==> src/rtl/drone_pkg.sv <==
// Shared constants for the telemetry downlink: frame headers, length, byte count,
// FSM state type and baud divisor helper. TLM_SEQ_EN adds a sequence byte.
package drone_pkg;

  localparam logic [7:0] TLM_HDR0 = 8'hAA;
  localparam logic [7:0] TLM_HDR1 = 8'h55;

`ifdef TLM_SEQ_EN
  localparam logic [7:0] TLM_LEN = 8'h12;
  localparam int TLM_BYTES = 22;
`else
  localparam logic [7:0] TLM_LEN = 8'h11;
  localparam int TLM_BYTES = 21;
`endif

  // Payload = everything between LEN and CHK.
  localparam int TLM_PAY = TLM_BYTES - 4;

  typedef enum logic [2:0] {
    IDLE,
    LOAD,
    SEND,
    WAIT,
    DONE
  } tlm_state_t;

  function automatic int baud_div(input int clk_freq, input int baud);
    return (clk_freq + baud / 2) / baud;
  endfunction

endpackage

==> src/rtl/uart_byte_tx.sv <==
// 8N1 byte serializer: tx_start/tx_data in, tx_busy/TxD out.
// Each of start, 8 data (LSB first) and stop bit lasts DIV clocks.
module uart_byte_tx #(
  parameter int DIV = 434
) (
  input  logic       clk,
  input  logic       rst_n,
  input  logic       tx_start,
  input  logic [7:0] tx_data,
  output logic       tx_busy,
  output logic       TxD
);

  localparam int CW = $clog2(DIV);

  logic [CW-1:0] cnt;
  logic [3:0]    bitn;
  logic [7:0]    sh;

  // bitn: 0 = start, 1..8 = data, 9 = stop
  always_ff @(posedge clk or negedge rst_n) begin
    if (!rst_n) begin
      tx_busy <= 1'b0;
      TxD     <= 1'b1;
      cnt     <= '0;
      bitn    <= '0;
      sh      <= '0;
    end else if (!tx_busy) begin
      if (tx_start) begin
        tx_busy <= 1'b1;
        TxD     <= 1'b0;
        cnt     <= '0;
        bitn    <= '0;
        sh      <= tx_data;
      end
    end else if (cnt == CW'(DIV - 1)) begin
      cnt <= '0;
      if (bitn == 4'd9) begin
        tx_busy <= 1'b0;
      end else begin
        bitn <= bitn + 4'd1;
        TxD  <= (bitn == 4'd8) ? 1'b1 : sh[0];
        sh   <= {1'b0, sh[7:1]};
      end
    end else begin
      cnt <= cnt + CW'(1);
    end
  end

endmodule

==> src/rtl/telemetry_tx.sv <==
// UART telemetry framer: snapshots attitude + duties, sends AA 55 LEN payload CHK.
// Ports: clk, rst_n, tlm_valid/tlm_ready, pitch/roll/yaw, duty_1..4, TxD, frame_done, drop_cnt. Macro: TLM_SEQ_EN.
module telemetry_tx
  import drone_pkg::*;
#(
  parameter int CLK_FREQ = 50000000,
  parameter int BAUD     = 115200
) (
  input  logic        clk,
  input  logic        rst_n,
  input  logic        tlm_valid,
  output logic        tlm_ready,
  input  logic [23:0] pitch,
  input  logic [23:0] roll,
  input  logic [23:0] yaw,
  input  logic [15:0] duty_1,
  input  logic [15:0] duty_2,
  input  logic [15:0] duty_3,
  input  logic [15:0] duty_4,
  output logic        TxD,
  output logic        frame_done,
  output logic [7:0]  drop_cnt
);

  localparam int BAUD_DIV = baud_div(CLK_FREQ, BAUD);
  localparam int PAY_BITS = TLM_PAY * 8;
  localparam logic [4:0] LAST = 5'(TLM_BYTES - 1);

  tlm_state_t state, nxt;

  logic [4:0]          idx;
  logic [7:0]          chk;
  logic [PAY_BITS-1:0] snap;
  logic [PAY_BITS-1:0] pay_in;
  logic [7:0]          tx_byte;
  logic                tx_start;
  logic                tx_busy;
  logic                accept;
  logic                in_pay;
  logic                in_sum;

`ifdef TLM_SEQ_EN
  logic [7:0] seq;

  assign pay_in = {seq, pitch, roll, yaw,
                   duty_1, duty_2, duty_3, duty_4};

  always_ff @(posedge clk or negedge rst_n) begin
    if (!rst_n) seq <= '0;
    else if (state == DONE) seq <= seq + 8'd1;
  end
`else
  assign pay_in = {pitch, roll, yaw,
                   duty_1, duty_2, duty_3, duty_4};
`endif

  assign tlm_ready  = (state == IDLE);
  assign frame_done = (state == DONE);
  assign tx_start   = (state == SEND);
  assign accept     = tlm_valid && tlm_ready;
  assign in_pay     = (idx >= 5'd3) && (idx < LAST);
  assign in_sum     = (idx >= 5'd2) && (idx < LAST);

  always_ff @(posedge clk or negedge rst_n) begin
    if (!rst_n) state <= IDLE;
    else        state <= nxt;
  end

  always_comb begin
    nxt = state;
    unique case (state)
      IDLE: if (tlm_valid) nxt = LOAD;
      LOAD: nxt = SEND;
      SEND: nxt = WAIT;
      WAIT: if (!tx_busy) nxt = (idx == LAST) ? DONE : SEND;
      DONE: nxt = IDLE;
      default: nxt = IDLE;
    endcase
  end

  // Payload leaves from the top of snap; it shifts one byte per payload send.
  always_comb begin
    tx_byte = snap[PAY_BITS-1 -: 8];
    unique case (1'b1)
      idx == 5'd0: tx_byte = TLM_HDR0;
      idx == 5'd1: tx_byte = TLM_HDR1;
      idx == 5'd2: tx_byte = TLM_LEN;
      idx == LAST: tx_byte = chk;
      default:     tx_byte = snap[PAY_BITS-1 -: 8];
    endcase
  end

  always_ff @(posedge clk or negedge rst_n) begin
    if (!rst_n) begin
      idx  <= '0;
      chk  <= '0;
      snap <= '0;
    end else begin
      if (accept) snap <= pay_in;
      if (state == LOAD) begin
        idx <= '0;
        chk <= '0;
      end
      if (state == SEND) begin
        if (in_sum) chk <= chk + tx_byte;
        if (in_pay) snap <= snap << 8;
      end
      if (state == WAIT && !tx_busy) idx <= idx + 5'd1;
    end
  end

  always_ff @(posedge clk or negedge rst_n) begin
    if (!rst_n) begin
      drop_cnt <= '0;
    end else if (tlm_valid && !tlm_ready && drop_cnt != 8'hFF) begin
      drop_cnt <= drop_cnt + 8'd1;
    end
  end

  uart_byte_tx #(
    .DIV (BAUD_DIV)
  ) u_ser (
    .clk      (clk),
    .rst_n    (rst_n),
    .tx_start (tx_start),
    .tx_data  (tx_byte),
    .tx_busy  (tx_busy),
    .TxD      (TxD)
  );

endmodule

==> config.mk <==
export PLATFORM = asap7
export DESIGN_NAME = telemetry_tx
export DESIGN_NICKNAME = d
export VERILOG_FILES = /design/src/rtl/drone_pkg.sv /design/src/rtl/uart_byte_tx.sv /design/src/rtl/telemetry_tx.sv
export SDC_FILE = /design/constraint.sdc
export NUM_CORES = 1
export LEC_CHECK = 0
export BUFFER_PORTS_ARGS = -buffer_cell BUFx2_ASAP7_75t_R
export CAP_MARGIN = 20
export CORE_ASPECT_RATIO = 0.75
export CORE_MARGIN = 2.5
export CORE_UTILIZATION = 56
export CORNER = WC
export DETAILED_ROUTE_END_ITERATION = 7
export PLACE_DENSITY_LB_ADDON = 0.12
export SETUP_SLACK_MARGIN = 30.0
export SKIP_CTS_REPAIR_TIMING = 1
export SYNTH_ARGS = -nofsm -noshare
export SYNTH_HDL_FRONTEND = slang
export SYNTH_SLANG_ARGS = --single-unit
==> constraint.sdc <==
# times in ps, capacitances in fF
create_clock -name clk -period 860 [get_ports clk]
set_input_delay 258 -clock clk [delete_from_list [all_inputs] [get_ports clk]]
set_output_delay 258 -clock clk [all_outputs]
set_load 0.5 [all_outputs]
Word level (Yosys, flattened, before mapping)
Index checks and enable logic that the tools add are counted.

Bits in registers: 183. Input port bits: 139. Output and inout bits: 11. Logic and storage cells: 80.

$add $sub $neg: 5. Order comparisons: 3. Eq/ne operators: 15. Muxes and demuxes: 33. Reduce and logical (&&, ||, !) cells: 14.

Operators by type and width (count): two-way mux 136 bit (3); two-way mux 8 bit (7); case mux 8 bit (4 select lines) (1); two-way mux 9 bit (3); two-way mux 4 bit (4); case mux 3 bit (4 select lines) (1); >= comparator 5 x 2 -> 1 bit (second input constant) (2); two-way mux 5 bit (2); adder 9 x 1 -> 9 bit (second input constant) (1); equality test 9 bit (second input constant) (1); two-way mux 1 bit (9); two-way mux 3 bit (3); adder 8 x 1 -> 8 bit (second input constant) (1); adder 8 bit (1); equality test 4 bit (second input constant) (2); inequality test 2 bit (second input constant) (4); inequality test 8 bit (second input constant) (1); equality test 3 x 2 -> 1 bit (second input constant) (2); logical AND 1 bit (6); adder 5 x 1 -> 5 bit (second input constant) (1); equality test 5 x 1 -> 1 bit (second input constant) (1); equality test 5 x 2 -> 1 bit (second input constant) (1); equality test 5 bit (second input constant) (1); logical NOT 5 bit (1); other kinds (9) (11).

Depth between registers and ports, before layout
Gate-level depths: netlist of the first run.

Word-level depth: 5. Mapped depth: 13. Gate-level depth less buffers: 11.

Hierarchy
Synthesis of the first run repeated with hierarchy kept, for this count alone.

Cell total of the unflattened synthesis: 967. Area total of the unflattened synthesis: 142.053 µm².

By module, submodules not included: telemetry_tx (times used 1, cells an instance 829, area each 122.370 µm², sequential area each 60.653 µm²); uart_byte_tx (times used 1, cells an instance 138, area each 19.683 µm², sequential area each 8.719 µm²).

Worst setup path before layout of the first run
No wires, ideal clock.

Path type: reg-to-reg. Start: reg idx[1]. End: reg chk[6]. Library setup time: 35.5 ps. Data arrival time: 586.9 ps. Data required time: 824.5 ps. Setup slack: 237.6 ps. Stages on the path, launching flop included: 14. Buffers on the path: 3. Clock period less this slack: 622.4 ps. Path through: DFFASRHQNx1 -> BUFx6f -> NAND2x2 -> OR4x1 -> BUFx6f -> BUFx2 -> OAI21x1 -> FAx1 -> AO21x1 -> AO22x1 -> OA211x2 -> AO21x1 -> XNOR2x1 -> AO22x1.

Longest elaborated chain between the ends: 5. Elaborated cells on any way between the ends: 11. Classes of those cells: 1 x add/sub; 2 x order compare; 3 x eq/ne; 3 x mux; 2 x reduce/logical.

Ends and longest elaborated chain: from (decl) (line telemetry_tx.sv:31) `logic [4:0] idx;`; from (signal assigned) (line telemetry_tx.sv:108) `if (state == WAIT && !tx_busy) idx <= idx + 5'd1;`; equality test 5 bit, or another cell as far along (line telemetry_tx.sv:88) `idx == LAST: tx_byte = chk;`; case mux 8 bit (4 select lines) (line telemetry_tx.sv:84) `unique case (1'b1)`; adder 8 bit (line telemetry_tx.sv:105) `if (in_sum) chk <= chk + tx_byte;`; two-way mux 8 bit * (line telemetry_tx.sv:105); two-way mux 8 bit * (line telemetry_tx.sv:104) `if (state == SEND) begin`; to (signal assigned) (line telemetry_tx.sv:105); to (decl) (line telemetry_tx.sv:32) `logic [7:0] chk;`.

Every way passes the cells marked *; elsewhere a longest branch is shown, timed or not. A chain may end at the register's enable or synchronous reset.

Worst setup path in the final report of the first run
Same ends and word-level chain as after synthesis.

==> flow_summary.yaml, run 1 <==
route:
  dr_wl_m4_microns: 501
  routed-wl-m3_microns: 1260
  dr.first_iter.drc_count: 479
  vias: 9928
  wl_per_cell_microns: 2.23
  post_drt_via_cell_ratio: 7.44
  dr.pass1.iters: 4
  ant_nets: 0
  drt-total-wl_microns: 2980
  drt-m2-wl_microns: 1050
  drcViolationCount: 0
critical_path:
  reg2reg_slack_ps: 158
  criticalPathCategory: "reg2reg"
  cp-end-kind: "flop"
  arrival_ps: 795
  worst-path-buf-inv: 1
  reg2reg_to: "chk[6]$_DFF_PN0_"
  required_ps: 953
  rr_worst_depth: 11
  regToRegStartpoint: "idx[1]$_DFFE_PN0P_"
  cp_slowest_cell: "DFFASRHQNx1"
  crit_path_start_kind: "flop"
  critical_path.max_fanout: 16
  critPathMaxStageDelay_ps: 150
  path_cells: "NAND2x2, OR4x1, BUFx2, OAI21x1, FAx1, AO21x1, AO22x1, OA211x2, AO21x1, XNOR2x1, AO22x1"
  cp_top_family: "compound AO/OA/AOI/OAI gates"
  crit_path_start: "idx[1]$_DFFE_PN0P_"
placed_design:
  gp_congestion: 0.547
  post_dp_cell_area_sq_um: 156
  place.detailed.hpwl_microns: 2140
  io_buffers: 149
cts:
  clk_path_buf_depth: 2
  numCtsBuffers: 17
  cts_tree: "built"
  clock_sinks: 183
  cts.clk_slew.worst_paths_ps: 27
  htreeDepth: 4
  clk_latency_ps: 128
  cts_root_buffer: "BUFx4"
floorplanning:
  die_w_microns: 23.2
  start_util_pct: 58.0
  core-area_sq_um: 239
  fp-row-count: 49
  ioPinCount: 150
  fp.dieH_microns: 18.6
  die_area_sq_um: 432
synthesis:
  synth.cell_area_sq_um: 139
  ys_top_cells_by_count: "183 x DFFASRHQNx1, 165 x INVx1, 142 x NOR2x1"
  synth_area_leaders: "DFFASRHQNx1 50%, AO221x1 14%, NOR2x1 9.0%"
  yosys_warnings: 1
  synth_top_area_cell: "DFFASRHQNx1"
  ys_ff_latch: 183
  syn_avg_cell_area_sq_um: 0.148
  ys_seq_area_share_pct: 50.0
  synth-main-ff-cell: "DFFASRHQNx1"
  synth_top_area_share_pct: 50.0
  ys_types: 37
  yosysMostFrequentCell: "DFFASRHQNx1"
  synth_cells: 935
  async_flop_share_pct: 100
power:
  peakVddDrop_mv: 1.24
  power.density_nw_per_um2: 2950
  p_leak_uw: 1.44
  fin_total_pwr_uw: 477
layout:
  insertedDiodeCount: 0
  syn2layout_area_growth_pct: 16.5
  design_area_sq_um: 162
  nets: 1364
  drive_above_1_share_pct: 23.0
global_routing:
  grt_first_pass_wirelength_microns: 4570
  first_global_vias: 8682
  grt-ovfl-total: 0
  grt_max_degree: 129
  grt_usage_pct: 8.21
hold_path:
  hp-class: "reg2reg"
  whs_path_depth: 1
  worstHoldStart: "u_ser.sh[7]$_DFFE_PN0P_"
  min_to: "u_ser.sh[7]$_DFFE_PN0P_"
sta:
  maxSlewHeadroom_pct: 12.9
  rsz0062_at_grt: "no"
  setup_viol_count_final: 0
  max_freq_ghz: 1.42
  hold_slack_ps: 83.1
  fin_crit_ps: 702
  tns_ps: 0
  finalHoldViolCount: 0
  finalCritPeriodShare_pct: 81.6
  worst-slew-pin-transition_ps: 279
  slew_viol_final: 0
  fin_skew_ps: 9.74
run_status:
  status: "complete, no violations"
run:
  cap_violations: 0
## placed cells by master, fill, tap and decap left out, types with 7 or more instances in the layout
master         n
TIEHIx1      183
OAI21x1       25
AO21x1        33
OA211x2       16
BUFx10        17
DFFASRHQNx1  183
AND3x1        21
NAND2x1       23
INVx1        165
XNOR2x2        7
OR3x1         17
NOR2x1       142
AND2x2        11
OA21x2        33
AO221x1      129
BUFx2        153
AO32x1         8
OR2x2         15
## metrics by stage
stage / utilization, % / setup WS (ps) / cells
finish: 67.6 / 158 / 1335
global route: 67.6 / 139 / 1335
CTS: 67.6 / 164 / 1335
detailed placement: 65.3 / 170 / 1303
global placement: 65.3 / 184 / 1303
floorplan: - / 238 / 1117
## power by group
group	internal [uW]	switching, uW
logic	53.5	42.0
clock network	80.9	76.0
registers	195	28.4
## cells by family after synthesis
| family | synth area share (%) |
|---|---|
| AOI/OAI and AO/OA | 23.7 |
| and+or+nand+nor | 15.4 |
| buffers and inverters | 9.17 |
| xor gates and xnor gates | 1.53 |
| DFF | 50.0 |
| other | 0.0315 |
| adders and majority gates | 0.147 |
## how the worst max path moves through the flow
stage / to / cells past startpoint
2_1_floorplan: chk[6]$_DFF_PN0_ / 13
3_3_place_gp: chk[6]$_DFF_PN0_ / 11
3_5_place_dp: chk[6]$_DFF_PN0_ / 11
4_1_cts: chk[6]$_DFF_PN0_ / 11
5_1_grt: chk[6]$_DFF_PN0_ / 11
6_report: chk[6]$_DFF_PN0_ / 11
## registers in the layout, summed over array words and instances (netlist names)
register	count
snap	136
u_ser.bitn	4
chk	8
state	3
u_ser.TxD	1
u_ser.tx_busy	1
idx	5
u_ser.cnt	9
u_ser.sh	8
drop_cnt	8
## final cells by class
cell class | count | area [sq um]
Fill cell | 1277 | 77.6
Tie cell | 183 | 8.00
Multi-Input combinational cell | 513 | 56.6
Timing Repair Buffer | 160 | 12.1
Tap cell | 98 | 2.86
Sequential cell | 183 | 69.4
Clock buffer | 21 | 3.99
Inverter | 166 | 7.28
Clock inverter | 11 | 1.49
## routing by layer
metal | share of wire, % | vias up | global-route usage (%)
M6 | 0 | 0 | 0
M1 | - | 3585 | -
M7 | 0 | - | 0
M3 | 42 | 822 | 13.5
M4 | 17 | 129 | 4.38
M5 | 5.7 | 0 | 3.18
M2 | 35 | 5392 | 19.8
(Power assumes the default switching activity.)
==> run 2, diff against run 1 <==
ABC_AREA = 1   (was unset)
clock period = 650 ps   (was 860 ps; I/O delays follow)
==> run 2 against run 1 <==
Combinational power rose to 3.8 times the previous value. Worst hold slack lost 9.6 ps. Maximum frequency is 18% higher. Largest cell class unchanged. Highest routed layer unchanged.
==> flow_summary.yaml, run 2 <==
hold_path:
  hp-class: "in2async"
synthesis:
  synth_cells: 959
  ys_ff_latch: 183
  synth_area_leaders: "DFFASRHQNx1 50%, AO221x1 14%, AND3x1 8.7%"
  syn_avg_cell_area_sq_um: 0.146
  yosysMostFrequentCell: "INVx1"
  ys_seq_area_share_pct: 49.6
  synth.cell_area_sq_um: 140
  synth-main-ff-cell: "DFFASRHQNx1"
  ys_top_cells_by_count: "208 x INVx1, 183 x DFFASRHQNx1, 139 x AND3x1"
  synth_top_area_share_pct: 49.6
  ys_types: 36
  async_flop_share_pct: 100
  synth_top_area_cell: "DFFASRHQNx1"
  yosys_warnings: 1
route:
  drt-m2-wl_microns: 1080
  dr.pass1.iters: 5
  wl_per_cell_microns: 2.31
  ant_nets: 0
  routed-wl-m3_microns: 1270
  vias: 10402
  dr.first_iter.drc_count: 710
  drt-total-wl_microns: 3150
  post_drt_via_cell_ratio: 7.60
  dr_wl_m4_microns: 582
  drcViolationCount: 0
critical_path:
  reg2reg_slack_ps: 54
  arrival_ps: 685
  criticalPathCategory: "reg2reg"
  crit_path_start: "idx[2]$_DFFE_PN0P_"
  cp-end-kind: "flop"
  rr_worst_depth: 12
  crit_path_start_kind: "flop"
  regToRegStartpoint: "idx[2]$_DFFE_PN0P_"
  endpoint: "chk[4]$_DFF_PN0_"
  reg2reg_to: "chk[4]$_DFF_PN0_"
  critical_path.max_fanout: 4
  required_ps: 739
placed_design:
  io_buffers: 149
  post-place-ws_ps: 34.1
  gp_congestion: 0.561
  place.detailed.hpwl_microns: 2310
  dpl.cell_count: 1331
power:
  p_leak_uw: 1.46
  peakVddDrop_mv: 2.36
  power.density_nw_per_um2: 6250
  fin_total_pwr_uw: 1020
run_status:
  status: "complete, no violations"
global_routing:
  use_m2_pct: 21.4
  use_m4_pct: 3.97
  first_global_vias: 8858
  grt_first_pass_wirelength_microns: 4770
  grt_usage_pct: 8.59
  grt-ovfl-total: 0
  busiest_layer: "M2"
  grt_max_degree: 102
  grt_use_m3_pct: 13.5
layout:
  final_cell_mix: "208 x INVx1, 183 x DFFASRHQNx1, 183 x TIEHIx1, 160 x BUFx2, 139 x AND3x1"
  syn2layout_area_growth_pct: 16.8
  drive_above_1_share_pct: 21.7
  multi_input_area_sq_um: 55.7
  nets: 1397
  reg_top3: "snap (136), u_ser.cnt (9)"
  insertedDiodeCount: 0
  top_register: "snap"
  largest_reg_flops: 136
  fin_cells: 1368
  seqCellArea_sq_um: 69.4
  layout_commonest_cell: "INVx1"
  fillerInstances: 1307
cts:
  cts_tree: "built"
  clk_latency_ps: 128
  numCtsBuffers: 17
  clk_path_buf_depth: 2
  htreeDepth: 4
  cts_root_buffer: "BUFx4"
  cts.clk_slew.worst_paths_ps: 26
  clock_sinks: 183
floorplanning:
  ioPinCount: 150
  fp-row-count: 49
  fp.dieH_microns: 18.7
  core-area_sq_um: 241
  die_w_microns: 23.3
  start_util_pct: 58.1
  die_area_sq_um: 435
sta:
  slew_viol_final: 0
  fin_skew_ps: 9.28
  tns_ps: 0
  fin_crit_ps: 596
  finalCritPeriodShare_pct: 91.7
  maxSlewHeadroom_pct: 16.5
  fin_ws_ps: 54.2
  setup_viol_count_final: 0
  worst-slew-pin-transition_ps: 267
  max_freq_ghz: 1.68
  finalHoldViolCount: 0
  rsz0062_at_grt: "no"
run:
  cap_violations: 0
## run 2: changes by cell type in the layout (fill, tap and decap cells not counted), moves of 8 or more
cell,change
AND3x1,+118
AO21x1,-13
AOI21x1,+9
INVx1,+43
NOR2x1,-115
NOR2x2,+8
OA211x2,-15
OA21x2,-12
OR2x2,-15
OR3x1,-14
## run 2: final cells by class
class / instances / share of cell area, %
tap: 98 / 1.75
clock buffer: 21 / 2.52
timing repair buffer: 171 / 7.92
sequential: 183 / 42.4
clock inverter: 11 / 0.660
tie: 183 / 4.89
inverter: 214 / 5.81
multi-input combinational: 487 / 34.0
## run 2: worst max-delay path: stages, from the launching register on
cell         delay, ps
DFFASRHQNx1        132
NOR2x2              37
NAND3x1             42
NAND2x2             47
NOR2x1              33
OAI21x1             39
INVx1               30
FAx1                52
INVx1               29
AOI21x1             22
OAI21x1             23
XOR2x2              48
OAI22x1             20
## run 2: metrics by stage
stage	utilization, %	hold WS (ps)	cell area, sq um
2_1_floorplan	-	78.5	148
3_3_place_gp	65.6	81.6	158
3_5_place_dp	65.6	82.7	158
4_1_cts	67.8	82.6	163
5_1_grt	67.9	72.4	164
6_report	67.9	73.6	164
## run 2: worst min-delay path by stage
stage	cells past startpoint	slack [ps]	startpoint	endpoint
6_report	1	74	rst_n	drop_cnt[2]$_DFFE_PN0P_
5_1_grt	1	72	rst_n	drop_cnt[2]$_DFFE_PN0P_
4_1_cts	1	83	u_ser.cnt[8]$_DFFE_PN0P_	u_ser.cnt[8]$_DFFE_PN0P_
3_5_place_dp	1	83	u_ser.cnt[8]$_DFFE_PN0P_	u_ser.cnt[8]$_DFFE_PN0P_
3_3_place_gp	1	82	u_ser.cnt[8]$_DFFE_PN0P_	u_ser.cnt[8]$_DFFE_PN0P_
2_1_floorplan	1	79	drop_cnt[7]$_DFFE_PN0P_	drop_cnt[7]$_DFFE_PN0P_
## run 2: layer usage
metal / share of wire, % / up-vias
M7: 0 / -
M6: 0 / 0
M5: 6.9 / 0
M4: 18 / 138
M3: 40 / 1012
M2: 34 / 5539
M1: - / 3713
## run 2: cell families (layout without fill, tap and decap cells)
| group | count (synthesis) | in the layout | synth area share, % |
|---|---|---|---|
| XOR/XNOR | 11 | 11 | 1.26 |
| AO/OA/AOI/OAI | 239 | 239 | 22.3 |
| AND/OR/NAND/NOR | 236 | 236 | 16.0 |
| adder cells (fa/ha/maj) | 1 | 1 | 0.146 |
| flip-flops | 183 | 183 | 49.6 |
| buffers and inverters | 288 | 417 | 10.7 |
| other | 1 | 183 | 0.0312 |
## run 2: report_power, final
group | internal (uW) | total, uW | switching, uW | leakage [uW]
Sequential | 404 | 449 | 44.0 | 0.415
Combinational | 168 | 363 | 194 | 0.946
Clock | 111 | 210 | 99.4 | 0.103
==> run 3, diff against run 2 <==
SYNTH_HIERARCHICAL = 1   (was unset)
SYNTH_MINIMUM_KEEP_SIZE = 0   (was unset)
==> run 3 against run 2 <==
Die area rose by 3.7%. Sequential power rose by 1%. Global-route usage rose by 0.24 points. Utilization fell by 1.6 points. Synthesized area rose by 4.9%. Total power rose by 2.3%. Synthesized cell count rose by 4.9%. Via count rose by 3.5%. Count of clock-buffer cells in the layout fell by 1. Critical path type is now reg2out. Largest power group unchanged.
==> flow_summary.yaml, run 3 <==
global_routing:
  first_global_vias: 9174
  grt_max_degree: 84
  grt_first_pass_wirelength_microns: 5110
  grt-ovfl-total: 0
  grt_usage_pct: 8.83
layout:
  largest_reg_flops: 136
  nets: 1448
  top_register: "snap"
  reg_top3: "snap (136), u_ser/cnt (9)"
  syn2layout_area_growth_pct: 15.9
  drive_above_1_share_pct: 22.1
  layout_commonest_cell: "INVx1"
  final_cell_mix: "198 x INVx1, 183 x DFFASRHQNx1, 183 x TIEHIx1, 163 x BUFx2, 133 x AND3x1"
  insertedDiodeCount: 0
  fin_cells: 1423
synthesis:
  synth-main-ff-cell: "DFFASRHQNx1"
  synth_top_area_share_pct: 47.2
  ys_seq_area_share_pct: 47.2
  yosysMostFrequentCell: "INVx1"
  synth_top_area_cell: "DFFASRHQNx1"
  ys_top_cells_by_count: "199 x INVx1, 183 x DFFASRHQNx1, 133 x AND3x1"
  synth_cells: 1006
  synth_area_leaders: "DFFASRHQNx1 47%, AO221x1 13%, AND3x1 7.9%"
  async_flop_share_pct: 100
  synth.cell_area_sq_um: 147
  yosys_warnings: 33
  ys_ff_latch: 183
  syn_avg_cell_area_sq_um: 0.146
  ys_types: 40
cts:
  cts_tree: "built"
  numCtsBuffers: 17
  cts_root_buffer: "BUFx4"
  clock_sinks: 183
  clk_path_buf_depth: 2
  cts.clk_slew.worst_paths_ps: 27
  htreeDepth: 4
  clk_latency_ps: 127
sta:
  maxSlewHeadroom_pct: 14.0
  finalCritPeriodShare_pct: 92.4
  fin_skew_ps: 8.79
  max_freq_ghz: 1.66
  finalHoldViolCount: 0
  tns_ps: 0
  rsz0062_at_grt: "yes"
  worst-slew-pin-transition_ps: 275
  setup_viol_count_final: 0
  slew_viol_final: 0
  fin_crit_ps: 601
route:
  post_drt_via_cell_ratio: 7.57
  drt-total-wl_microns: 3390
  dr_wl_m4_microns: 573
  dr.first_iter.drc_count: 544
  vias: 10766
  dr.pass1.iters: 4
  routed-wl-m3_microns: 1390
  drcViolationCount: 0
  ant_nets: 0
  wl_per_cell_microns: 2.38
  drt-m2-wl_microns: 1210
floorplanning:
  die_w_microns: 23.7
  core-area_sq_um: 257
  ioPinCount: 150
  fp.dieH_microns: 19.0
  fp-row-count: 51
  die_area_sq_um: 451
  start_util_pct: 57.2
power:
  p_leak_uw: 1.55
  peakVddDrop_mv: 2.13
  power.density_nw_per_um2: 6150
critical_path:
  reg2reg_slack_ps: 49
  worst-path-buf-inv: 1
  path_cells: "NAND2x1, NOR2x1, BUFx2"
  regToRegStartpoint: "idx[4]$_DFFE_PN0P_"
  reg2reg_to: "chk[6]$_DFF_PN0_"
  cp-end-kind: "output pin"
  required_ps: 455
  critPathMaxStageDelay_ps: 122
  cp_slowest_cell: "DFFASRHQNx1"
  crit_path_start_kind: "flop"
  arrival_ps: 406
  critical_path.max_fanout: 6
  cp_top_family: "flip-flops"
  rr_worst_depth: 13
  criticalPathCategory: "reg2out"
placed_design:
  place.detailed.hpwl_microns: 2490
  dpl.cell_count: 1384
  io_buffers: 149
  gp_congestion: 0.571
run_status:
  status: "complete, no violations"
run:
  cap_violations: 0
hold_path:
  hp-class: "in2async"
[run 3: cell types whose count changed after synthesis, sizes merged, moves of 6 or more]
cell	before	now
NAND2	33	48
NAND3	3	10
AO221	135	129
AO32	14	6
NOR2	35	48
OAI21	28	55
AND3	139	133
[run 3: cell type report]
| type | instances | area [sq um] |
|---|---|---|
| fill | 1336 | 86.4 |
| clock buffer | 20 | 3.95 |
| tie | 183 | 8.00 |
| timing repair buffer | 175 | 13.4 |
| sequential | 183 | 69.4 |
| multi-input combinational | 539 | 61.6 |
| inverter | 209 | 9.51 |
| clock inverter | 12 | 1.31 |
| tap | 102 | 2.97 |
[run 3: metrics by stage]
stage / cell area [sq um] / power [uW] / setup WS, ps / util (%) / hold slack, ps
2_1_floorplan: 155 / 777 / 58.2 / - / 78.8
3_3_place_gp: 164 / 833 / 50.7 / 64.0 / 81.0
3_5_place_dp: 164 / 838 / 40.8 / 64.0 / 83.3
4_1_cts: 169 / 1050 / 35.3 / 66.1 / 83.1
5_1_grt: 170 / 1080 / 27.8 / 66.3 / 68.5
6_report: 170 / 1050 / 49.2 / 66.3 / 72.1
[run 3: cell families after synthesis]
family                     Yosys count  synth area share, %
xor gates and xnor gates            13                 1.42
and+or+nand+nor                    268                 17.8
other                                2               0.0596
DFF                                183                 47.2
AOI/OAI and AO/OA                  257                 22.6
buffers and inverters              282                 10.7
adders and majority gates            1                0.139
[run 3: how the worst max path moves through the flow]
stage / start / to / depth (start not counted)
finish: state[2]$_DFFE_PN0P_ / tlm_ready / 3
global route: idx[4]$_DFFE_PN0P_ / chk[6]$_DFF_PN0_ / 13
CTS: idx[0]$_DFFE_PN0P_ / chk[4]$_DFF_PN0_ / 12
detailed placement: idx[0]$_DFFE_PN0P_ / chk[4]$_DFF_PN0_ / 12
global placement: idx[4]$_DFFE_PN0P_ / chk[6]$_DFF_PN0_ / 14
floorplan: idx[4]$_DFFE_PN0P_ / chk[6]$_DFF_PN0_ / 14
[run 3: per-layer routing]
metal / GRT usage, % / vias up / part of all wire [%]
M1: - / 3860 / -
M2: 22.5 / 5855 / 36
M3: 13.9 / 941 / 41
M4: 3.84 / 110 / 17
M5: 3.86 / 0 / 6.3
M6: 0 / 0 / 0
M7: 0 / - / 0
[run 3: power by group]
| group | leakage [uW] | internal (uW) | switching (uW) |
|---|---|---|---|
| combinational | 1.03 | 175 | 207 |
| clock | 0.0995 | 107 | 101 |
| sequential | 0.414 | 403 | 50.9 |
| total | 1.55 | 685 | 359 |
